**config.mk**
```make
export PLATFORM = asap7
export DESIGN_NAME = iterative_multiplier
export DESIGN_NICKNAME = d
export VERILOG_FILES = /design/src/rtl/iterative_multiplier.sv
export SDC_FILE = /design/constraint.sdc
export NUM_CORES = 1
export LEC_CHECK = 0
export ABC_CLOCK_PERIOD_IN_PS = 700
export BUFFER_PORTS_ARGS = -buffer_cell BUFx2_ASAP7_75t_R
export CAP_MARGIN = 20
export CORE_MARGIN = 1.5
export CORE_UTILIZATION = 50
export CORNER = BC
export CTS_CLUSTER_DIAMETER = 8
export CTS_CLUSTER_SIZE = 12
export DETAILED_ROUTE_END_ITERATION = 10
export PLACE_DENSITY_LB_ADDON = 0.05
export RECOVER_POWER = 100
export SLEW_MARGIN = 25
export SYNTH_ARGS = -nofsm -noshare
export SYNTH_HDL_FRONTEND = slang
export SYNTH_SLANG_ARGS = --single-unit
```
**constraint.sdc**
```tcl
# times in ps, capacitances in fF
create_clock -name clk -period 700 [get_ports clk]
set_clock_uncertainty 15 [all_clocks]
set_input_delay 105 -clock clk [delete_from_list [all_inputs] [get_ports clk]]
set_output_delay 105 -clock clk [all_outputs]
set_load 0.5 [all_outputs]
```
**src/rtl/iterative_multiplier.sv**
```systemverilog
// Sequential 32x32 shift-and-add multiplier, one multiplier bit per cycle, fixed 33-cycle latency.
// Define MULT_SIGNED_EN for two's-complement operands; the default build is unsigned.
module iterative_multiplier (
   input  logic        clk,
   input  logic        rst_n,
   input  logic        start,
   input  logic [31:0] a,
   input  logic [31:0] b,
   output logic        ready,
   output logic        done,
   output logic [63:0] product,
   output logic        overflow
);

   localparam int DATA_W = 32;
   localparam int PROD_W = 2 * DATA_W;

   typedef enum logic [1:0] {
      IDLE = 2'd0,
      BUSY = 2'd1,
      DONE = 2'd2
   } state_t;

   state_t              state_q, state_d;
   logic [4:0]          cnt_q, cnt_d;
   logic [PROD_W-1:0]   acc_q, acc_d;
   logic [PROD_W-1:0]   mcand_q, mcand_d;
   logic [DATA_W-1:0]   mplier_q, mplier_d;
   logic [PROD_W-1:0]   product_q, product_d;
   logic                ovf_q, ovf_d;
   logic [PROD_W-1:0]   acc_sum;
   logic [PROD_W-1:0]   result;

`ifdef MULT_SIGNED_EN
   logic                neg_q, neg_d;
   logic signed [DATA_W-1:0] a_s, b_s;

   assign a_s = signed'(a);
   assign b_s = signed'(b);

   function automatic logic [DATA_W-1:0] magnitude(input logic signed [DATA_W-1:0] v);
      return v[DATA_W-1] ? (DATA_W'(~v) + DATA_W'(1)) : DATA_W'(v);
   endfunction

   function automatic logic [PROD_W-1:0] apply_sign(input logic [PROD_W-1:0] v, input logic neg);
      return neg ? (~v + PROD_W'(1)) : v;
   endfunction

   function automatic logic calc_ovf(input logic [PROD_W-1:0] p);
      return p[PROD_W-1:DATA_W] != {DATA_W{p[DATA_W-1]}};
   endfunction
`else
   function automatic logic calc_ovf(input logic [PROD_W-1:0] p);
      return p[PROD_W-1:DATA_W] != '0;
   endfunction
`endif

   always_comb begin
      state_d   = state_q;
      cnt_d     = cnt_q;
      acc_d     = acc_q;
      mcand_d   = mcand_q;
      mplier_d  = mplier_q;
      product_d = product_q;
      ovf_d     = ovf_q;
`ifdef MULT_SIGNED_EN
      neg_d     = neg_q;
`endif
      // Full-width add; the multiplicand has already been shifted into place.
      acc_sum   = acc_q + (mplier_q[0] ? mcand_q : '0);
`ifdef MULT_SIGNED_EN
      result    = apply_sign(acc_sum, neg_q);
`else
      result    = acc_sum;
`endif

      case (state_q)
         IDLE: begin
            if (start) begin
               state_d = BUSY;
               cnt_d   = '0;
               acc_d   = '0;
`ifdef MULT_SIGNED_EN
               mcand_d  = {{DATA_W{1'b0}}, magnitude(a_s)};
               mplier_d = magnitude(b_s);
               neg_d    = a_s[DATA_W-1] ^ b_s[DATA_W-1];
`else
               mcand_d  = {{DATA_W{1'b0}}, a};
               mplier_d = b;
`endif
            end
         end
         BUSY: begin
            acc_d    = acc_sum;
            mcand_d  = mcand_q << 1;
            mplier_d = mplier_q >> 1;
            cnt_d    = cnt_q + 5'd1;
            if (cnt_q == 5'd31) begin
               state_d   = DONE;
               product_d = result;
               ovf_d     = calc_ovf(result);
            end
         end
         DONE: begin
            state_d = IDLE;
         end
         default: begin
            state_d = IDLE;
         end
      endcase
   end

   always_ff @(posedge clk or negedge rst_n) begin
      if (!rst_n) begin
         state_q   <= IDLE;
         cnt_q     <= '0;
         acc_q     <= '0;
         mcand_q   <= '0;
         mplier_q  <= '0;
         product_q <= '0;
         ovf_q     <= 1'b0;
`ifdef MULT_SIGNED_EN
         neg_q     <= 1'b0;
`endif
      end else begin
         state_q   <= state_d;
         cnt_q     <= cnt_d;
         acc_q     <= acc_d;
         mcand_q   <= mcand_d;
         mplier_q  <= mplier_d;
         product_q <= product_d;
         ovf_q     <= ovf_d;
`ifdef MULT_SIGNED_EN
         neg_q     <= neg_d;
`endif
      end
   end

   assign ready    = (state_q == IDLE);
   assign done     = (state_q == DONE);
   assign product  = product_q;
   assign overflow = ovf_q;

endmodule
```
==> results of run 1 <==
-- final cells by class --
| cell class | count | area, um^2 | area share |
|---|---|---|---|
| clock inverter | 6 | 1.30 | 0.00415 |
| clock buffer | 33 | 8.78 | 0.0281 |
| tie | 232 | 10.1 | 0.0325 |
| multi-input combinational | 1557 | 180 | 0.576 |
| inverter | 174 | 7.63 | 0.0244 |
| tap | 178 | 5.19 | 0.0166 |
| timing repair buffer | 155 | 11.6 | 0.0370 |
| sequential | 232 | 87.9 | 0.281 |
-- cells in the mapped netlist (2+ instances only) --
library cell	n	area share
AND2x2	77	0.023
AND3x1	43	0.013
AND4x1	10	0.0035
AND5x1	3	0.0012
AO211x2	9	0.0072
AO21x1	125	0.037
AO221x1	13	0.0065
AO22x1	9	0.0040
AO31x2	21	0.017
AO32x1	64	0.026
AO33x2	4	0.0020
AOI211x1	3	0.0018
AOI21x1	117	0.047
AOI221x1	2	0.0014
BUFx2	181	0.045
BUFx3	8	0.0024
BUFx4f	3	0.0012
BUFx6f	12	0.0060
DFFASRHQNx1	232	0.30
INVx1	173	0.026
MAJx2	28	0.013
NAND2x1	116	0.035
NAND3x1	14	0.0077
NOR2x1	88	0.026
NOR3x1	3	0.0016
OA211x2	94	0.038
OA21x2	131	0.046
OA221x2	3	0.0024
OA222x2	4	0.0024
OA22x2	6	0.0030
OA31x2	31	0.023
OAI21x1	35	0.014
OAI22x1	46	0.023
OR2x2	99	0.030
OR3x1	59	0.018
OR4x1	86	0.030
OR5x1	19	0.0076
XNOR2x1	3	0.0018
XNOR2x2	161	0.088
XOR2x2	28	0.015
-- where the power goes --
group	switching [W]	internal, W	leakage [nW]
logic	0.00169	0.00183	138
clock network	0.000224	0.000360	9.27
registers	0.000447	0.000868	26.5
-- metrics by stage --
stage | area, um^2 | utilization | instances | setup slack [ps]
6_report | 313 | 0.539 | 2567 | 116
5_1_grt | 313 | 0.539 | 2567 | 115
4_1_cts | 313 | 0.540 | 2566 | 202
3_5_place_dp | 303 | 0.523 | 2527 | 209
3_3_place_gp | 303 | 0.523 | 2527 | 212
2_1_floorplan | 302 | - | 2400 | 140
-- metal layers --
metal | global-route usage | wire length, um
M7 | 0 | 0
M6 | 0 | 0
M5 | 0.0168 | 173
M3 | 0.226 | 3480
M4 | 0.0243 | 633
M2 | 0.272 | 2760
-- worst paths after layout --
check | start | to | slack [ps] | depth (start not counted)
max in group asynchronous | rst_n | state_q[0] | 331 | 3
worst min register to register | mplier_q[13] | mplier_q[13] | 23 | 1
min in group asynchronous | rst_n | product[62] | 47 | 1
worst max register to register | mplier_q[0] | overflow | 116 | 13
worst min-delay path | mplier_q[13] | mplier_q[13] | 23 | 1
worst max-delay path | mplier_q[0] | overflow | 116 | 13
-- sequential cells by signal, indices dropped and copies added (netlist names) --
name and flops:
mcand_q 64, cnt_q 5, overflow 1, state_q 2, product 64, mplier_q 32
acc_q 64
-- worst max-delay path: cells and delay by family (launching register included) --
family	cells	cell delay, ps
AO/OA/AOI/OAI	3	72
XOR/XNOR	1	27
buffers and inverters	1	77
flip-flops	1	91
AND/OR/NAND/NOR	8	227
-- cells by family after synthesis --
logic type | count (synthesis) | synth area share
other cells | 1 | 0.000150
xor+xnor | 192 | 0.106
buf+inv | 379 | 0.0818
flops | 232 | 0.301
simple gates | 617 | 0.196
compound gates | 719 | 0.302
fa+ha+maj | 29 | 0.0133
==> impl_metrics.py, run 1 <==
metrics = {
    "status": {
        "status": "complete, but fails checks",
        "failed_checks": "max-capacitance violations, max-slew violations",
    },
    "detailed_routing": {
        "ant_nets": 0,
        "drt-initial-drc-count": 642,
        "drtPass1Iterations": 4,
        "wire_per_inst_um": 2.74,
        "drc": 0,
        "num_vias": 21600,
        "routed_wl_um": 7040,
        "avgViaCountPerCell": 8.43,
    },
    "job": {
        "max-cap-violations": 2,
    },
    "sta": {
        "slew_headroom": -0.125,
        "finalHoldViolCount": 0,
        "setup_viol": 0,
        "worst_pin_slew_ps": 360,
        "rsz0062_at_grt": "false",
        "period_share": 0.835,
        "fin_hold_ws_ps": 23.5,
        "setup_tns_ps": 0,
        "layout_min_cycle_time_ps": 584,
        "max_freq_ghz": 1.71,
        "maxSlewViolCount": 85,
    },
    "floorplan": {
        "io_pins": 134,
        "die_w_um": 27.2,
        "die_area_um2": 738,
        "initial_core_util": 0.503,
        "core_um2": 580,
        "rows": 89,
        "die_y_um": 27.2,
    },
    "clock_network": {
        "cts_made_buffers": 26,
        "htree_levels": 1,
        "cts_setup_buffers": 0,
        "clk_latency_ps": 77,
        "clk_path_buf_depth": 3,
        "clock-root-buffer": "BUFx8",
        "cts_tree": "built",
        "cts.sinks": 232,
        "clk_pin_slew_ps": 10,
        "cts_resized": 0,
        "holdBufCountCts": 0,
    },
    "critical_path": {
        "crit_type": "reg -> reg",
        "endpoint_kind": "flip-flop",
        "required_ps": 749,
        "crit_chain": "BUFx2 -> NOR2x1 -> XNOR2x2 -> OA31x2 -> OR2x2 -> OR2x2 -> OR5x1 -> OR2x2 -> AO221x1 -> OR4x1 -> OR4x1 -> OR4x1 -> OA22x2",
        "cp_slowest_stage_delay_ps": 91,
        "cp_slowest_cell": "DFFASRHQNx1",
        "crit_fanout": 62,
        "start_kind": "flip-flop",
        "cp.arrival_ps": 633,
    },
    "grt": {
        "overflow": 0,
        "grt_pass1_vias": 18800,
        "track_usage": 0.111,
        "grt_max_degree": 108,
        "grt_pass1_wl_um": 10600,
    },
    "finish": {
        "drive_above_1_share": 0.373,
        "design.final.nets": 2446,
        "syn_to_final_growth_pct": 7.09,
        "n_fill_cell": 3125,
        "diodes": 0,
        "final_cell_mix": "DFFASRHQNx1 (232), TIEHIx1 (232), INVx1 (173), XNOR2x2 (161), BUFx2 (152)",
    },
    "power": {
        "peakVddDrop_uv": 4490,
        "power_density_nw_per_um2": 17300,
        "leakage_nw": 174,
        "power_w": 0.00542,
    },
    "yosys": {
        "syn-instance-count": 2169,
        "seq_area_frac_synth": 0.301,
        "syn-cell-area_um2": 292,
        "yosysWarnings": 1,
        "ys.flop_type": "DFFASRHQNx1",
        "ys_seq_elements": 232,
        "syn_area_per_cell_um2": 0.135,
        "synth_cell_type_count": 46,
        "synthArstFlopShare": 1.00,
    },
    "place": {
        "hpwl_um": 5200,
        "place_congestion": 0.604,
        "place.port_buffers": 133,
    },
    "worst_hold_path": {
        "hold_class": "reg -> reg",
    },
}
Note: power is estimated with default switching activity, not from simulation.
==> run 2, diff against run 1 <==
--- a/config.mk
+++ b/config.mk
@@ -5,7 +5,7 @@
 export SDC_FILE = /design/constraint.sdc
 export NUM_CORES = 1
 export LEC_CHECK = 0
-export ABC_CLOCK_PERIOD_IN_PS = 700
+export ABC_CLOCK_PERIOD_IN_PS = 560
 export BUFFER_PORTS_ARGS = -buffer_cell BUFx2_ASAP7_75t_R
 export CAP_MARGIN = 20
 export CORE_MARGIN = 1.5
==> constraint.sdc (replaced) <==
# times in ps, capacitances in fF
create_clock -name clk -period 560 [get_ports clk]
set_clock_uncertainty 15 [all_clocks]
set_input_delay 84 -clock clk [delete_from_list [all_inputs] [get_ports clk]]
set_output_delay 84 -clock clk [all_outputs]
set_load 0.5 [all_outputs]
==> impl_metrics.py, run 2 (same netlist as run 1, synthesis figures left out) <==
metrics = {
    "status": {
        "status": "complete, no violations",
    },
    "critical_path": {
        "crit_type": "reg -> reg",
        "start_kind": "flip-flop",
        "cp.arrival_ps": 565,
        "crit_fanout": 39,
        "endpoint_kind": "flip-flop",
        "rrSetupSlack_ps": 42,
        "r2r_end": "overflow",
        "required_ps": 608,
        "r2r_start": "mplier_q[0]",
        "reg2reg_depth": 13,
    },
    "detailed_routing": {
        "ant_nets": 0,
        "drc": 0,
        "drt-initial-drc-count": 591,
        "routed_wl_um": 7070,
        "num_vias": 21600,
        "wire_per_inst_um": 2.75,
        "avgViaCountPerCell": 8.40,
        "drtPass1Iterations": 4,
    },
    "floorplan": {
        "die_w_um": 27.2,
        "initial_core_util": 0.503,
        "die_area_um2": 738,
        "rows": 89,
        "die_y_um": 27.2,
        "io_pins": 134,
        "core_um2": 580,
    },
    "finish": {
        "syn_to_final_growth_pct": 7.45,
        "diodes": 0,
        "design.final.nets": 2455,
        "drive_above_1_share": 0.375,
        "final_cell_mix": "DFFASRHQNx1 (232), TIEHIx1 (232), INVx1 (173), XNOR2x2 (161), BUFx2 (154)",
    },
    "sta": {
        "layout_min_cycle_time_ps": 518,
        "rsz0062_at_grt": "false",
        "setup_viol": 0,
        "setup_tns_ps": 0,
        "finalHoldViolCount": 0,
        "worst_pin_slew_ps": 266,
        "fin_hold_ws_ps": 10.9,
        "period_share": 0.925,
        "max_freq_ghz": 1.93,
        "maxSlewViolCount": 0,
        "slew_headroom": 0.170,
    },
    "clock_network": {
        "holdBufCountCts": 1,
        "cts.sinks": 232,
        "clk_latency_ps": 77,
        "clock-root-buffer": "BUFx8",
        "cts_resized": 0,
        "cts_made_buffers": 27,
        "clk_path_buf_depth": 3,
        "cts_tree": "built",
        "clk_pin_slew_ps": 11,
        "cts_setup_buffers": 0,
        "htree_levels": 1,
    },
    "job": {
        "max-cap-violations": 0,
    },
    "power": {
        "power_density_nw_per_um2": 21700,
        "peakVddDrop_uv": 7960,
        "leakage_nw": 175,
    },
    "worst_hold_path": {
        "holdPathEnd": "mplier_q[31]",
        "hold_depth": 2,
        "hp-start": "b[31]",
        "hold_class": "in -> reg",
    },
    "grt": {
        "grt_pass1_vias": 18800,
        "overflow": 0,
        "track_usage": 0.111,
        "grt_max_degree": 101,
        "grt_pass1_wl_um": 10700,
    },
    "place": {
        "place.port_buffers": 133,
        "place_congestion": 0.624,
        "hpwl_um": 5330,
    },
}
run 2: cell count changes in the layout (fill, tap and decap cells not counted), sizes merged:
cell     previous run  this run
INV               177       179
CKINVDC             3         2
BUF               188       195
run 2: area by class of cell:
cell class	instances	area [um^2]
Tap cell	178	5.19
Clock buffer	32	9.01
Inverter	174	7.63
Clock inverter	7	1.25
Sequential cell	232	87.9
Timing Repair Buffer	163	12.5
Multi-Input combinational cell	1557	180
Tie cell	232	10.1
Fill cell	3127	266
run 2: how the worst max path moves through the flow:
stage / to / depth (start not counted) / start
global placement: overflow / 15 / mplier_q[0]
global route: overflow / 13 / mplier_q[0]
finish: overflow / 13 / mplier_q[0]
floorplan: overflow / 23 / mplier_q[0]
detailed placement: overflow / 15 / mplier_q[0]
CTS: overflow / 15 / mplier_q[0]
run 2: power breakdown:
part           leakage, nW  internal, W  switching (W)  total (W)
Sequential            26.5      0.00108       0.000549    0.00163
Combinational          139      0.00229        0.00214    0.00443
Clock                 9.67     0.000467       0.000285   0.000751
Total                  175      0.00384        0.00297    0.00681
run 2: through the flow:
stage,power [W],util,setup WS (ps),cell area (um^2),instances
finish,0.00681,0.541,42.2,314,2575
global route,0.00704,0.541,41.1,314,2575
CTS,0.00680,0.541,87.2,314,2572
detailed placement,0.00604,0.524,96.0,304,2532
global placement,0.00602,0.524,98.0,304,2532
floorplan,0.00560,-,0.497,302,2400
run 2: worst max-delay path: stages (launching register included):
cell	delay (ps)
DFFASRHQNx1	59
BUFx2	33
BUFx2	43
OR5x1	49
AND3x1	28
OR4x1	41
INVx1	9
AND4x1	22
AO21x1	18
XNOR2x2	29
OR5x1	37
OR5x1	32
OR4x1	27
OA22x2	19
run 2: per-layer routing:
layer / share of wire / GRT usage / wire [um] / vias to the layer above
M6: 0 / 0 / 0 / 0
M5: 0.024 / 0.0158 / 168 / 0
M4: 0.083 / 0.0201 / 589 / 136
M7: 0 / 0 / 0 / -
M2: 0.39 / 0.274 / 2780 / 12400
M1: - / - / - / 7867
M3: 0.50 / 0.231 / 3530 / 1269
==> run 3, diff against run 2 <==
--- a/config.mk
+++ b/config.mk
@@ -8,6 +8,7 @@
 export ABC_CLOCK_PERIOD_IN_PS = 560
 export BUFFER_PORTS_ARGS = -buffer_cell BUFx2_ASAP7_75t_R
 export CAP_MARGIN = 20
+export CORE_ASPECT_RATIO = 1.1
 export CORE_MARGIN = 1.5
 export CORE_UTILIZATION = 50
 export CORNER = BC
==> constraint.sdc (replaced) <==
# times in ps, capacitances in fF
create_clock -name clk -period 560 [get_ports clk]
set_clock_uncertainty 15 [all_clocks]
set_input_delay 112 -clock clk [delete_from_list [all_inputs] [get_ports clk]]
set_output_delay 112 -clock clk [all_outputs]
set_load 0.5 [all_outputs]
==> impl_metrics.py, run 3 (same netlist as run 1, synthesis figures left out) <==
metrics = {
    "status": {
        "status": "complete, but fails checks",
        "failed_checks": "max-capacitance violations, max-slew violations",
    },
    "detailed_routing": {
        "wire_per_inst_um": 2.77,
        "drt-initial-drc-count": 586,
        "wl_m4_um": 557,
        "routed_wl_um": 7130,
        "wl_m2_um": 2750,
        "drc": 0,
        "num_vias": 21600,
        "highest_layer": "M5",
        "wl_m3_um": 3640,
        "avgViaCountPerCell": 8.38,
        "drtPass1Iterations": 4,
        "ant_nets": 0,
    },
    "grt": {
        "grt_max_degree": 93,
        "grt_pass1_vias": 19000,
        "track_usage": 0.112,
        "overflow": 0,
        "grt_pass1_wl_um": 10700,
    },
    "finish": {
        "final_cell_mix": "DFFASRHQNx1 (232), TIEHIx1 (232), INVx1 (173), XNOR2x2 (161), BUFx2 (153)",
        "design.final.nets": 2451,
        "syn_to_final_growth_pct": 6.95,
        "instances_no_fill": 2575,
        "final_util": 0.541,
        "drive_above_1_share": 0.373,
        "diodes": 0,
    },
    "place": {
        "hpwl_um": 5320,
        "place.port_buffers": 133,
        "place_congestion": 0.602,
        "placedCellCount": 2542,
    },
    "clock_network": {
        "cts_tree": "built",
        "clk_latency_ps": 76,
        "clk_pin_slew_ps": 10,
        "cts.sinks": 232,
        "clk_path_buf_depth": 3,
        "clock-root-buffer": "BUFx8",
        "cts_setup_buffers": 0,
        "cts_resized": 0,
        "cts_made_buffers": 25,
        "holdBufCountCts": 0,
        "htree_levels": 1,
    },
    "sta": {
        "rsz0062_at_grt": "false",
        "layout_min_cycle_time_ps": 514,
        "max_freq_ghz": 1.95,
        "fin_hold_ws_ps": 23.7,
        "setup_tns_ps": 0,
        "maxSlewViolCount": 61,
        "finalHoldViolCount": 0,
        "worst_pin_slew_ps": 333,
        "slew_headroom": -0.0416,
        "setup_viol": 0,
        "period_share": 0.917,
    },
    "worst_hold_path": {
        "hold_class": "reg -> reg",
        "hp-start": "mplier_q[3]",
    },
    "critical_path": {
        "cp_slowest_cell": "BUFx2",
        "crit_fanout": 38,
        "crit_chain": "BUFx6f -> BUFx2 -> NOR2x1 -> XNOR2x2 -> OA31x2 -> OR4x1 -> OR4x1 -> OA211x2 -> OAI21x1 -> XNOR2x2 -> OR3x1 -> OR5x1 -> OR4x1 -> OA22x2",
        "cp.arrival_ps": 563,
        "r2r_start": "mplier_q[0]",
        "endpoint_kind": "flip-flop",
        "cp_common_cell": "OR4x1",
        "cp_slowest_stage_delay_ps": 67,
        "start_kind": "flip-flop",
        "crit_type": "reg -> reg",
        "required_ps": 610,
        "critPathLaunch": "mplier_q[0]",
        "crit_family": "simple AND/OR/NAND/NOR gates",
        "critPathBufInv": 2,
    },
    "power": {
        "combPwrFrac": 0.657,
        "switching_share": 0.439,
        "p_sw_w": 0.00296,
        "p_int_w": 0.00377,
        "clock_power_share": 0.100,
        "p_seq_frac": 0.243,
        "power_density_nw_per_um2": 21600,
        "leakage_nw": 174,
        "peakVddDrop_uv": 4580,
        "power_w": 0.00673,
    },
    "floorplan": {
        "initial_core_util": 0.505,
        "core_um2": 578,
        "rows": 93,
        "die_w_um": 26.0,
        "die_area_um2": 738,
        "io_pins": 134,
        "die_y_um": 28.3,
    },
    "job": {
        "max-cap-violations": 2,
    },
}
-- run 3: layout make-up --
| type | instances | area, um^2 |
|---|---|---|
| clock buffer | 28 | 7.90 |
| clock inverter | 5 | 0.991 |
| fill | 3151 | 265 |
| inverter | 174 | 7.63 |
| multi-input combinational | 1557 | 180 |
| sequential | 232 | 87.9 |
| tap | 186 | 5.42 |
| tie | 232 | 10.1 |
| timing repair buffer | 161 | 12.1 |
-- run 3: per-stage QoR --
step                      cell area (um^2)  setup WS [ps]
after floorplan                        302          0.497
final                                  312           46.3
after global routing                   312           39.9
after detailed placement               304           91.2
after global placement                 304           95.8
after CTS                              313           89.2
-- run 3: metal layers --
layer	vias to the layer above	track usage
M4	139	0.0207
M2	12400	0.267
M3	1124	0.239
M5	0	0.0187
M1	7857	-
M6	0	0
M7	-	0
-- run 3: final timing paths --
check                              endpoint  slack (ps)  cells past startpoint
worst min-delay path            mplier_q[3]          24                      1
min in group asynchronous       product[41]          92                      1
worst min register to register  mplier_q[3]          24                      1
worst max-delay path               overflow          46                     14
worst max register to register     overflow          46                     14
max in group asynchronous       mplier_q[2]         238                      2
-- run 3: worst register-to-register path: stages (launching register included) --
cell and delay [ps]:
DFFASRHQNx1 53, BUFx6f 26, BUFx2 84, NOR2x1 43
XNOR2x2 26, OA31x2 25, OR4x1 31, OR4x1 27
OA211x2 29, OAI21x1 21, XNOR2x2 32, OR3x1 19
OR5x1 33, OR4x1 27, OA22x2 19
-- run 3: power groups by stage --
stage | logic [W] | registers (W) | clock network [W]
floorplan | 0.00438 | 0.00122 | 0
global placement | 0.00438 | 0.00163 | 0
detailed placement | 0.00439 | 0.00164 | 0
CTS | 0.00441 | 0.00163 | 0.000682
global route | 0.00459 | 0.00167 | 0.000706
finish | 0.00442 | 0.00164 | 0.000675
